`config.mk`:
```
export PLATFORM = asap7
export DESIGN_NAME = hazard_ctrl
export DESIGN_NICKNAME = d
export VERILOG_FILES = /design/src/rtl/hazard_ctrl_pkg.sv /design/src/rtl/hazard_ctrl_detect.sv /design/src/rtl/hazard_ctrl.sv
export SDC_FILE = /design/constraint.sdc
export NUM_CORES = 1
export LEC_CHECK = 0
export ABC_AREA = 1
export BUFFER_PORTS_ARGS = -buffer_cell BUFx2_ASAP7_75t_R
export CORE_ASPECT_RATIO = 0.7
export CORE_MARGIN = 0.5
export CORE_UTILIZATION = 42
export CORNER = WC
export DETAILED_ROUTE_END_ITERATION = 8
export PLACE_DENSITY = 0.65
export SETUP_SLACK_MARGIN = 10.0
export SLEW_MARGIN = 10
export SYNTH_ARGS = -nofsm -noshare
export SYNTH_HDL_FRONTEND = slang
export SYNTH_HIERARCHICAL = 1
export SYNTH_MINIMUM_KEEP_SIZE = 0
export SYNTH_SLANG_ARGS = --single-unit
```
`constraint.sdc`:
```
# times in ps, capacitances in fF
create_clock -name i_clk -period 710 [get_ports i_clk]
set_input_delay 106.5 -clock i_clk [delete_from_list [all_inputs] [get_ports i_clk]]
set_output_delay 106.5 -clock i_clk [all_outputs]
set_load 10 [all_outputs]
```
`src/rtl/hazard_ctrl_pkg.sv`:
```
// Shared constants for the hazard controller: state encodings, register address width
// and the source/destination dependency test used by the load-use detector.
package hazard_ctrl_pkg;

    localparam int unsigned REG_ADDR_W = 5;
    localparam logic [REG_ADDR_W-1:0] X0 = '0;

    localparam logic [1:0] HZ_RUN       = 2'd0;
    localparam logic [1:0] HZ_LOAD_USE  = 2'd1;
    localparam logic [1:0] HZ_CSR_DRAIN = 2'd2;
    localparam logic [1:0] HZ_MEM_WAIT  = 2'd3;

    // A source only depends on a destination when it is actually read and is not x0.
    function automatic logic reg_dep(input logic                  used,
                                     input logic [REG_ADDR_W-1:0] src,
                                     input logic [REG_ADDR_W-1:0] dst);
        return used && (src == dst) && (dst != X0);
    endfunction

endpackage

```
`src/rtl/hazard_ctrl_detect.sv`:
```
// Combinational load-use detector: the ID instruction reads the register a load in EX
// is about to write, which bypass cannot supply in time.
module hazard_detect
    import hazard_ctrl_pkg::*;
(
    input  logic                  i_id_valid,
    input  logic [REG_ADDR_W-1:0] i_id_rs1,
    input  logic [REG_ADDR_W-1:0] i_id_rs2,
    input  logic                  i_id_use_rs1,
    input  logic                  i_id_use_rs2,
    input  logic                  i_ex_valid,
    input  logic                  i_ex_is_load,
    input  logic [REG_ADDR_W-1:0] i_ex_rd,
    output logic                  o_load_use
);

    assign o_load_use = i_id_valid && i_ex_valid && i_ex_is_load &&
                        (reg_dep(i_id_use_rs1, i_id_rs1, i_ex_rd) ||
                         reg_dep(i_id_use_rs2, i_id_rs2, i_ex_rd));

endmodule

```
`src/rtl/hazard_ctrl.sv`:
```
// Pipeline hazard controller: load-use bubbles, CSR serialization, data-memory wait
// states with timeout, and redirect flushes for the IF/ID/EX stage registers.
module hazard_ctrl
    import hazard_ctrl_pkg::*;
#(
    parameter int unsigned MEM_TIMEOUT = 255,
    parameter int unsigned CNT_W       = 32
) (
    input  logic                  i_clk,
    input  logic                  i_rst,
    input  logic                  i_id_valid,
    input  logic [REG_ADDR_W-1:0] i_id_rs1,
    input  logic [REG_ADDR_W-1:0] i_id_rs2,
    input  logic                  i_id_use_rs1,
    input  logic                  i_id_use_rs2,
    input  logic                  i_id_is_csr,
    input  logic                  i_ex_valid,
    input  logic                  i_ex_is_load,
    input  logic [REG_ADDR_W-1:0] i_ex_rd,
    input  logic                  i_mem_valid,
    input  logic                  i_wb_valid,
    input  logic                  i_redirect,
    input  logic                  i_dmem_req,
    input  logic                  i_dmem_ack,
    output logic                  o_stall_if,
    output logic                  o_stall_id,
    output logic                  o_stall_ex,
    output logic                  o_bubble_ex,
    output logic                  o_flush_id,
    output logic                  o_flush_ex,
    output logic                  o_mem_timeout,
    output logic [CNT_W-1:0]      o_stall_cnt
);

    localparam int unsigned TMO_W = (MEM_TIMEOUT < 2) ? 1 : $clog2(MEM_TIMEOUT);
    localparam logic [TMO_W-1:0] TMO_LAST = TMO_W'(MEM_TIMEOUT - 1);

    logic [1:0]       state_q, state_d;
    logic [TMO_W-1:0] wait_q, wait_d;
    logic             tmo_q, tmo_d;
    logic [CNT_W-1:0] cnt_q;

    logic load_use, pipe_busy;
    logic stall_if, stall_id, stall_ex, bubble_ex, flush_id, flush_ex;

    hazard_detect u_detect (
        .i_id_valid   (i_id_valid),
        .i_id_rs1     (i_id_rs1),
        .i_id_rs2     (i_id_rs2),
        .i_id_use_rs1 (i_id_use_rs1),
        .i_id_use_rs2 (i_id_use_rs2),
        .i_ex_valid   (i_ex_valid),
        .i_ex_is_load (i_ex_is_load),
        .i_ex_rd      (i_ex_rd),
        .o_load_use   (load_use)
    );

    assign pipe_busy = i_ex_valid || i_mem_valid || i_wb_valid;

    always_comb begin
        state_d   = state_q;
        wait_d    = wait_q;
        tmo_d     = 1'b0;
        stall_if  = 1'b0;
        stall_id  = 1'b0;
        stall_ex  = 1'b0;
        bubble_ex = 1'b0;
        flush_id  = 1'b0;
        flush_ex  = 1'b0;
        case (state_q)
            HZ_RUN, HZ_LOAD_USE, HZ_CSR_DRAIN: begin
                // LOAD_USE is the cycle the bubble occupies EX, so load-use is not re-detected.
                if (i_redirect) begin
                    flush_id = 1'b1;
                    flush_ex = 1'b1;
                    state_d  = HZ_RUN;
                end else if (i_dmem_req && !i_dmem_ack) begin
                    stall_if = 1'b1;
                    stall_id = 1'b1;
                    stall_ex = 1'b1;
                    wait_d   = '0;
                    state_d  = HZ_MEM_WAIT;
                end else if (state_q == HZ_RUN && load_use) begin
                    stall_if  = 1'b1;
                    stall_id  = 1'b1;
                    bubble_ex = 1'b1;
                    state_d   = HZ_LOAD_USE;
                end else if ((state_q == HZ_CSR_DRAIN || i_id_is_csr) && pipe_busy) begin
                    stall_if  = 1'b1;
                    stall_id  = 1'b1;
                    bubble_ex = 1'b1;
                    state_d   = HZ_CSR_DRAIN;
                end else begin
                    state_d = HZ_RUN;
                end
            end
            default: begin
                // Memory wait: EX is frozen, so redirects wait until we are back in RUN.
                if (i_dmem_ack) begin
                    state_d = HZ_RUN;
                end else if (wait_q == TMO_LAST) begin
                    flush_ex = 1'b1;
                    tmo_d    = 1'b1;
                    state_d  = HZ_RUN;
                end else begin
                    stall_if = 1'b1;
                    stall_id = 1'b1;
                    stall_ex = 1'b1;
                    wait_d   = wait_q + TMO_W'(1);
                end
            end
        endcase
    end

    always_ff @(posedge i_clk) begin
        if (i_rst) begin
            state_q <= HZ_RUN;
            wait_q  <= '0;
            tmo_q   <= 1'b0;
            cnt_q   <= '0;
        end else begin
            state_q <= state_d;
            wait_q  <= wait_d;
            tmo_q   <= tmo_d;
            cnt_q   <= cnt_q + CNT_W'(stall_if);
        end
    end

    assign o_stall_if    = stall_if  && !i_rst;
    assign o_stall_id    = stall_id  && !i_rst;
    assign o_stall_ex    = stall_ex  && !i_rst;
    assign o_bubble_ex   = bubble_ex && !i_rst;
    assign o_flush_id    = flush_id  && !i_rst;
    assign o_flush_ex    = flush_ex  && !i_rst;
    assign o_mem_timeout = tmo_q;
    assign o_stall_cnt   = cnt_q;

endmodule

```
-- Word level (Yosys, flattened, before mapping)
Cells that the tools add are included.
- bits in registers: 43
- input port bits: 28
- output and inout bits: 39
- logic and storage cells: 72
- add/subtract/negate cells: 2
- eq/ne operators: 9
- mux-type cells: 30
- reductions and logical operators: 27
- operator list (operator ; number):
    $mux W8 ; 5
    $add A32 B1 Y32 ; 1
    $mux W1 ; 18
    $logic_and A1 B1 Y1 ; 15
    $mux W2 ; 7
    $eq A5 B5 Y1 ; 2
    $add A8 B1 Y8 const B ; 1
    $eq A8 B8 Y1 const B ; 1
    $reduce_bool A5 Y1 ; 1
    $logic_or A1 B1 Y1 ; 4
    $ne A2 B1 Y1 const B ; 2
    $ne A2 B2 Y1 const B ; 2
    $reduce_and A4 Y1 ; 1
    $reduce_or A4 Y1 ; 1
    $reduce_bool A3 Y1 ; 1
    $reduce_or A3 Y1 ; 1
    $eq A2 B1 Y1 const B ; 1
    $eq A2 B2 Y1 const B ; 1
    $logic_not A1 Y1 ; 2
    $logic_not A2 Y1 ; 1

-- Logic depth before layout (Yosys ltp)
Gate-level depths: netlist (run 1).
- word-level depth: 11
- mapped depth: 15
- gate-level depth less buffers: 15

-- Cells and area by module
Netlist (run 1), hierarchy kept.
- by module, submodules not included (module ; instances ; cells each ; area each (um^2) ; sequential area each (um^2)):
    hazard_ctrl ; 1 ; 313 ; 36.275 ; 12.539
    hazard_detect ; 1 ; 25 ; 3.193 ; 0.000

-- Least setup slack after synthesis (run 1)
No wires, ideal clock.
- path type: input port to output port
- from: input i_id_rs1[4]
- to: output o_stall_if
- arrival: 503.7 ps
- data required time: 603.5 ps
- setup slack: 99.8 ps
- stages on the path: 11
- buffers on the path: 1
- cells stage by stage: XOR2x1 NOR2x1 NAND3x1 AOI21x1 NAND2x1 NOR3x1 NOR2x1 NAND2x1 NOR2x1 NOR2x1 BUFx2
- cells in the longest elaborated chain, start to end: 11
- RTL lines (item ; line ; RTL):
    start: declaration ; hazard_ctrl.sv:12 ; input logic [REG_ADDR_W-1:0] i_id_rs1,
    $eq A5 B5 Y1 ; hazard_ctrl_pkg.sv:17 ; return used && (src == dst) && (dst != X0);
    $logic_and A1 B1 Y1 (2 in a row) ; hazard_ctrl_pkg.sv:17 ;
    $logic_or A1 B1 Y1 ; hazard_ctrl_detect.sv:18 ; (reg_dep(i_id_use_rs1, i_id_rs1, i_ex_rd) ||
    $logic_and A1 B1 Y1 ; hazard_ctrl_detect.sv:17 ; assign o_load_use = i_id_valid && i_ex_valid && i_ex_is_load &&
    net load_use ; hazard_ctrl.sv:43 ; logic load_use, pipe_busy;
    $logic_and A1 B1 Y1 ; hazard_ctrl.sv:83 ; end else if (state_q == HZ_RUN && load_use) begin
    $mux W1 (4 in a row) ; - ;
    $logic_and A1 B1 Y1 ; - ;
    end: declaration ; hazard_ctrl.sv:25 ; output logic o_stall_if,
The timed path passes the listed nets, and every way through them passes these cells.

-- Worst setup path in the final report (run 1)
- from: input i_ex_rd[4]
- to: output o_stall_if
- cells in the longest elaborated chain, start to end: 11
- elaborated cells between the ends (all ways): 15
- classes of those cells: 2 x eq/ne; 4 x mux; 9 x reduce/logical
- RTL lines (item ; line ; RTL):
    start: declaration ; hazard_ctrl.sv:19 ; input logic [REG_ADDR_W-1:0] i_ex_rd,
    $eq A5 B5 Y1 ; hazard_ctrl_pkg.sv:17 ;
    $logic_and A1 B1 Y1 (2 in a row) ; hazard_ctrl_pkg.sv:17 ;
    $logic_or A1 B1 Y1 (*) ; hazard_ctrl_detect.sv:18 ;
    $logic_and A1 B1 Y1 (*) ; hazard_ctrl_detect.sv:17 ;
    net load_use ; hazard_ctrl.sv:43 ;
    $logic_and A1 B1 Y1 (*) ; hazard_ctrl.sv:83 ;
    $mux W1 (*) ; hazard_ctrl.sv:83 ;
    $mux W1 (*) ; hazard_ctrl.sv:77 ; end else if (i_dmem_req && !i_dmem_ack) begin
    $mux W1 (*) ; hazard_ctrl.sv:73 ; if (i_redirect) begin
    $mux W1 (*) ; hazard_ctrl.sv:70 ; case (state_q)
    $logic_and A1 B1 Y1 (*) ; hazard_ctrl.sv:129 ; assign o_stall_if = stall_if && !i_rst;
The timed path passes the listed nets; every way through them passes the cells marked *.

==> flow_metrics.tcl, run 1 <==
set metrics [dict create \
    status "completed" \
    synth.distinct_cells 28 \
    tightestPinTransition_ps 140.7 \
    dp_cells 455 \
    timing.fmax_ghz 1.706 \
    grt_pass1_wl_um 1197 \
    yosys.area.top_type "DFFHQNx1" \
    postSynthRegisterBits 43 \
    gp_congestion 0.5364 \
    cts.sinks 43 \
    relSlewSlack_pct 56.03 \
    hold_viol 0 \
    drive_gt1_share_pct 28.89 \
    slew_violations 0 \
    core_sq_um 90.06 \
    reg2reg_to "o_stall_cnt[28]" \
    required_ps 604 \
    startpoint_type "primary input" \
    r2r_slack_ps 173 \
    clk_pin_slew_ps 36 \
    cp_top_family "simple AND/OR/NAND/NOR gates" \
    r2r_start "state_q[1]" \
    synth_cells 338 \
    seqCellArea_sq_um 12.54 \
    grt_pass1_vias 2705 \
    cts_root_buf "BUFx4" \
    antenna_cells 0 \
    fin_tns_setup_ps 0 \
    crit_buf_inv 2 \
    cts_max_level 2 \
    synth-seq-area-share_pct 31.77 \
    die-area_sq_um 114.7 \
    grt_usage_pct 8.215 \
    synth_top_area_share_pct 31.77 \
    rsz0062_at_grt "false" \
    synth_area_per_cell_sq_um 0.1168 \
    cp.arrival_ps 480 \
    cts.hold.buffers_added 0 \
    hpwl_um 593 \
    multi_input_area_sq_um 23.40 \
    worst_clock_skew_ps 6.123 \
    grt_max_degree 16 \
    power.leakage_nw 560.0 \
    rows 29 \
    powerDensity_nw_per_um2 2326 \
    final_antenna_net_count 0 \
    finalWirelength_um 723 \
    cts_buffer_depth 2 \
    cts_tree "done" \
    cts_setup_buffers 0 \
    ios 67 \
    portBuffers 66 \
    setup_violations 0 \
    wl_per_cell_um 1.562 \
    vias 2867 \
    reg2regPathDepth 8 \
    critical_path_class "primary input to primary output" \
    max_cap_viol_count 0 \
    hp-class "flip-flop to flip-flop" \
    critPathCaptureType "primary output" \
    synth.area.top_cells "DFFHQNx1, NOR2x1, INVx1" \
    die_y_um 9.110 \
    fp.dieW_um 12.59 \
    dr.first_iter.drc_count 54 \
    grt-ovfl-total 0 \
    synth_nets 366 \
    drt-pass1-iter-count 3 \
    path_common_cell "NOR2x1" \
    clkLatencyLatePin_ps 83 \
    crit_path_cell_trace "BUFx2 -> XOR2x1 -> NOR2x1 -> NAND3x1 -> AOI21x1 -> NAND2x1 -> NOR3x1 -> NOR2x1 -> NAND2x1 -> NOR2x1 -> NOR2x1 -> BUFx2" \
    ir_drop_v 0.0007598 \
    min_period_over_period_pct 82.58 \
    ys_warn_count 33 \
    vias_per_cell 6.192 \
    fillCellCount 499 \
    start_util_pct 43.82 \
    min_path_cells 1 \
    syn_area_sq_um 39.47 \
    max_stage_delay_ps 63 \
    final_cells 463 \
    min_from "o_stall_cnt[21]" \
    worstPathMaxFanout 3 \
    holdPathEnd "o_stall_cnt[21]" \
    drcViolationCount 0 \
    cts-resized-gates 0 \
    slowest_stage "BUFx2" \
    cts_buffers 5 \
    synthToLayoutAreaGrowth_pct 17.33 \
    period_needed_ps 586.3 \
    final_nets 432 \
]
-- placed cells by master (no fill, tap or decap), types with 9 or more instances in the layout --
cell	synthesis	layout
XOR2x1	10	10
NOR2x2	9	9
AND3x1	22	22
AND2x2	12	12
INVx1	60	60
AOI21x1	21	21
NOR2x1	44	44
AO21x1	22	22
NAND2x1	26	26
OAI21x1	16	16
DFFHQNx1	43	43
BUFx2	8	70
-- metal layers --
metal | up-vias | GRT usage, % | share of wire [%] | wire length (um)
M1 | 1191 | - | - | -
M2 | 1473 | 21.96 | 49 | 357
M3 | 151 | 12.63 | 39 | 281
M4 | 52 | 2.912 | 7.3 | 53
M5 | 0 | 2.767 | 4.1 | 30
M6 | 0 | 0 | 0 | 0
M7 | - | 0 | 0 | 0
-- Yosys cell counts --
cell type  number
OR2x2           1
NOR3x1          2
XOR2x2          1
AND5x1          2
BUFx2           8
BUFx3           1
NAND3x1         6
AND3x2          1
OR4x1           1
NAND2x1        26
XOR2x1         10
NOR2x1         44
DFFHQNx1       43
OR3x1           6
AND4x1          6
AO21x1         22
INVx1          60
NAND3x2         2
AOI21x1        21
INVx2           4
NOR2x2          9
OAI21x1        16
NAND2x2         1
AND3x1         22
AND2x2         12
OA21x2          8
OA211x2         2
AO32x1          1
-- worst max-delay path by stage --
stage | startpoint | endpoint | slack [ps] | cells after the start
after CTS | i_ex_rd[4] | o_stall_if | 123 | 12
after global placement | i_ex_rd[4] | o_stall_cnt[11] | 98 | 15
after detailed placement | i_ex_rd[4] | o_stall_cnt[11] | 82 | 15
after global routing | i_ex_rd[0] | o_stall_if | 107 | 12
final | i_ex_rd[4] | o_stall_if | 124 | 12
after floorplan | i_id_rs1[4] | o_stall_if | 100 | 11
-- sequential cells by signal, summed over array words and instances (netlist names) --
name / count
wait_q: 8
o_mem_timeout: 1
o_stall_cnt: 32
state_q: 2
-- cell type report --
cell class	instances	area share, %
clock buffer	8	1.858
inverter	64	6.171
multi-input combinational	222	50.54
sequential	43	27.08
tap	58	3.652
timing repair buffer	68	10.71
-- cells by family (layout without fill, tap and decap cells) --
family	count (synthesis)	in the layout	synth area share (%)
AND/OR/NAND/NOR	141	141	35.69
buffers and inverters	73	140	8.940
AO/OA/AOI/OAI	70	70	18.77
XOR/XNOR	11	11	4.839
flip-flops	43	43	31.77
-- power breakdown --
group | total [mW] | internal, mW | switching, mW
logic | 0.0158 | 0.00586 | 0.00945
registers | 0.0574 | 0.0567 | 0.000593
clock network | 0.0345 | 0.0167 | 0.0178
-- stage by stage --
stage / total power, mW / area (sq um) / util [%] / setup WS [ps] / hold WS, ps
after floorplan: 0.07156 / 39.47 / - / 99.84 / 80.90
after global placement: 0.07553 / 45.45 / 50.46 / 97.71 / 83.94
after detailed placement: 0.07561 / 45.45 / 50.46 / 82.24 / 84.67
after CTS: 0.1085 / 46.31 / 51.42 / 123.0 / 84.71
after global routing: 0.1109 / 46.31 / 51.42 / 107.2 / 87.49
final: 0.1077 / 46.31 / 51.42 / 123.7 / 83.85
No activity file was read; power rests on OpenSTA's default activity.
==> inputs of run 2 (changes only) <==
PLACE_DENSITY = 0.68   (was 0.65)
clock period = 485 ps   (was 710 ps; I/O delays follow)
==> flow_metrics.tcl, run 2 (synthesis gave the netlist of run 1 again) <==
set metrics [dict create \
    use_m3_pct 15.33 \
    grtUsagem2_pct 21.61 \
    postPlaceCellArea_sq_um 46.85 \
    drive_gt1_share_pct 36.51 \
    fin_tns_setup_ps -45.44 \
    final_cell_mix "BUFx2, INVx1, DFFHQNx1, NOR2x1, NAND2x1" \
    rsz0062_at_grt "true" \
    fin_util_pct 56.01 \
    gp_congestion 0.5266 \
    clkLatencyLatePin_ps 82 \
    rows 29 \
    cts_tree "done" \
    grt_pass1_vias 2878 \
    cts_buffers 5 \
    cts.hold.buffers_added 0 \
    grt_max_degree 24 \
    hp-class "primary input to flip-flop" \
    timing.fmax_ghz 1.982 \
    violations "negative setup slack" \
    worst_clock_skew_ps 4.804 \
    cts.sinks 43 \
    die_y_um 9.110 \
    min_from "i_rst" \
    totalPowerFinal_mw 0.1591 \
    vias_per_cell 6.273 \
    slowest_stage "DFFHQNx1" \
    worstPathMaxFanout 4 \
    vias 3130 \
    hold_viol 0 \
    ios 67 \
    cts_max_level 2 \
    tightestPinTransition_ps 165.3 \
    status "finished with violations" \
    portBuffers 66 \
    setup_ws_ps -19.63 \
    core_sq_um 90.06 \
    clk_pin_slew_ps 36 \
    power.leakage_nw 676.3 \
    whs_ps 47.70 \
    dr.first_iter.drc_count 38 \
    critical_path_class "flip-flop to primary output" \
    crit_path_cell_trace "NAND2x1 -> NOR3x1 -> NOR2x1 -> NAND2x1 -> BUFx3 -> NOR2x2 -> NOR2x2 -> BUFx6f" \
    finalWirelength_um 782 \
    cts_buffer_depth 2 \
    cts_root_buf "BUFx4" \
    max_stage_delay_ps 112 \
    grt_usage_pct 8.721 \
    largest_register_ffs 32 \
    wl_per_cell_um 1.567 \
    startpoint_type "flip-flop" \
    powerDensity_nw_per_um2 3155 \
    ir_drop_v 0.001159 \
    die-area_sq_um 114.7 \
    max_cap_viol_count 0 \
    setup_violations 3 \
    drcViolationCount 0 \
    synthToLayoutAreaGrowth_pct 27.82 \
    startpoint "state_q[1]" \
    relSlewSlack_pct 48.34 \
    r2r_slack_ps 2 \
    final_nets 468 \
    hpwl_um 608.7 \
    drt-pass1-iter-count 3 \
    required_ps 412 \
    grt_use_m4_pct 3.083 \
    critPathCaptureType "primary output" \
    fillCellCount 495 \
    min_period_over_period_pct 104.0 \
    grt.busiest_layer "M2" \
    start_util_pct 43.82 \
    r2r_start "state_q[1]" \
    cp.arrival_ps 432 \
    fp.dieW_um 12.59 \
    antenna_cells 0 \
    final_area_sq_um 50.45 \
    final_common_cell "BUFx2" \
    grt_pass1_wl_um 1271 \
    final_antenna_net_count 0 \
    period_needed_ps 504.6 \
    grt-ovfl-total 0 \
    slew_violations 0 \
]
run 2: repair_timing:
action	4_1_cts	5_1_grt
setup buffers	11	8
setup endpoints to repair	6	27
endpoints found under the hold margin	0	0
gates resized for setup	28	15
pin swaps	21	20
run 2: where the power goes:
group	total [mW]	switching, mW	internal (mW)
registers	0.0839	0.000765	0.0830
logic	0.0267	0.0149	0.0113
clock network	0.0485	0.0265	0.0220
run 2: final timing paths:
path,cells after the start,to
min,3,o_mem_timeout
max reg2reg,11,o_stall_cnt[11]
min reg2reg,1,o_stall_cnt[6]
max,8,o_stall_if
run 2: critical path, delay by kind of cell, from the launching register on:
family | cells | cell delay, ps
AND/OR/NAND/NOR | 6 | 160
flip-flops | 1 | 112
buffers and inverters | 2 | 77
run 2: area by class of cell:
type	count	area (sq um)	area share [%]
Multi-Input combinational cell	222	24.06	47.69
Sequential cell	43	12.54	24.86
Timing Repair Buffer	104	8.456	16.76
Inverter	64	2.887	5.723
Tap cell	58	1.691	3.353
Clock buffer	8	0.8165	1.618
run 2: metrics by stage:
step                std cells  worst slack [ps]
global route              499            -40.69
CTS                       491            -24.55
finish                    499            -19.63
floorplan                 338            -37.73
global placement          472            -56.06
detailed placement        472            -67.26
run 2: routing by layer:
metal | up-vias | share of wire [%] | wire [um]
M3 | 174 | 42 | 329
M1 | 1257 | - | -
M7 | - | 0 | 0
M5 | 0 | 4.1 | 32
M4 | 47 | 9.0 | 70
M2 | 1652 | 45 | 349
M6 | 0 | 0 | 0
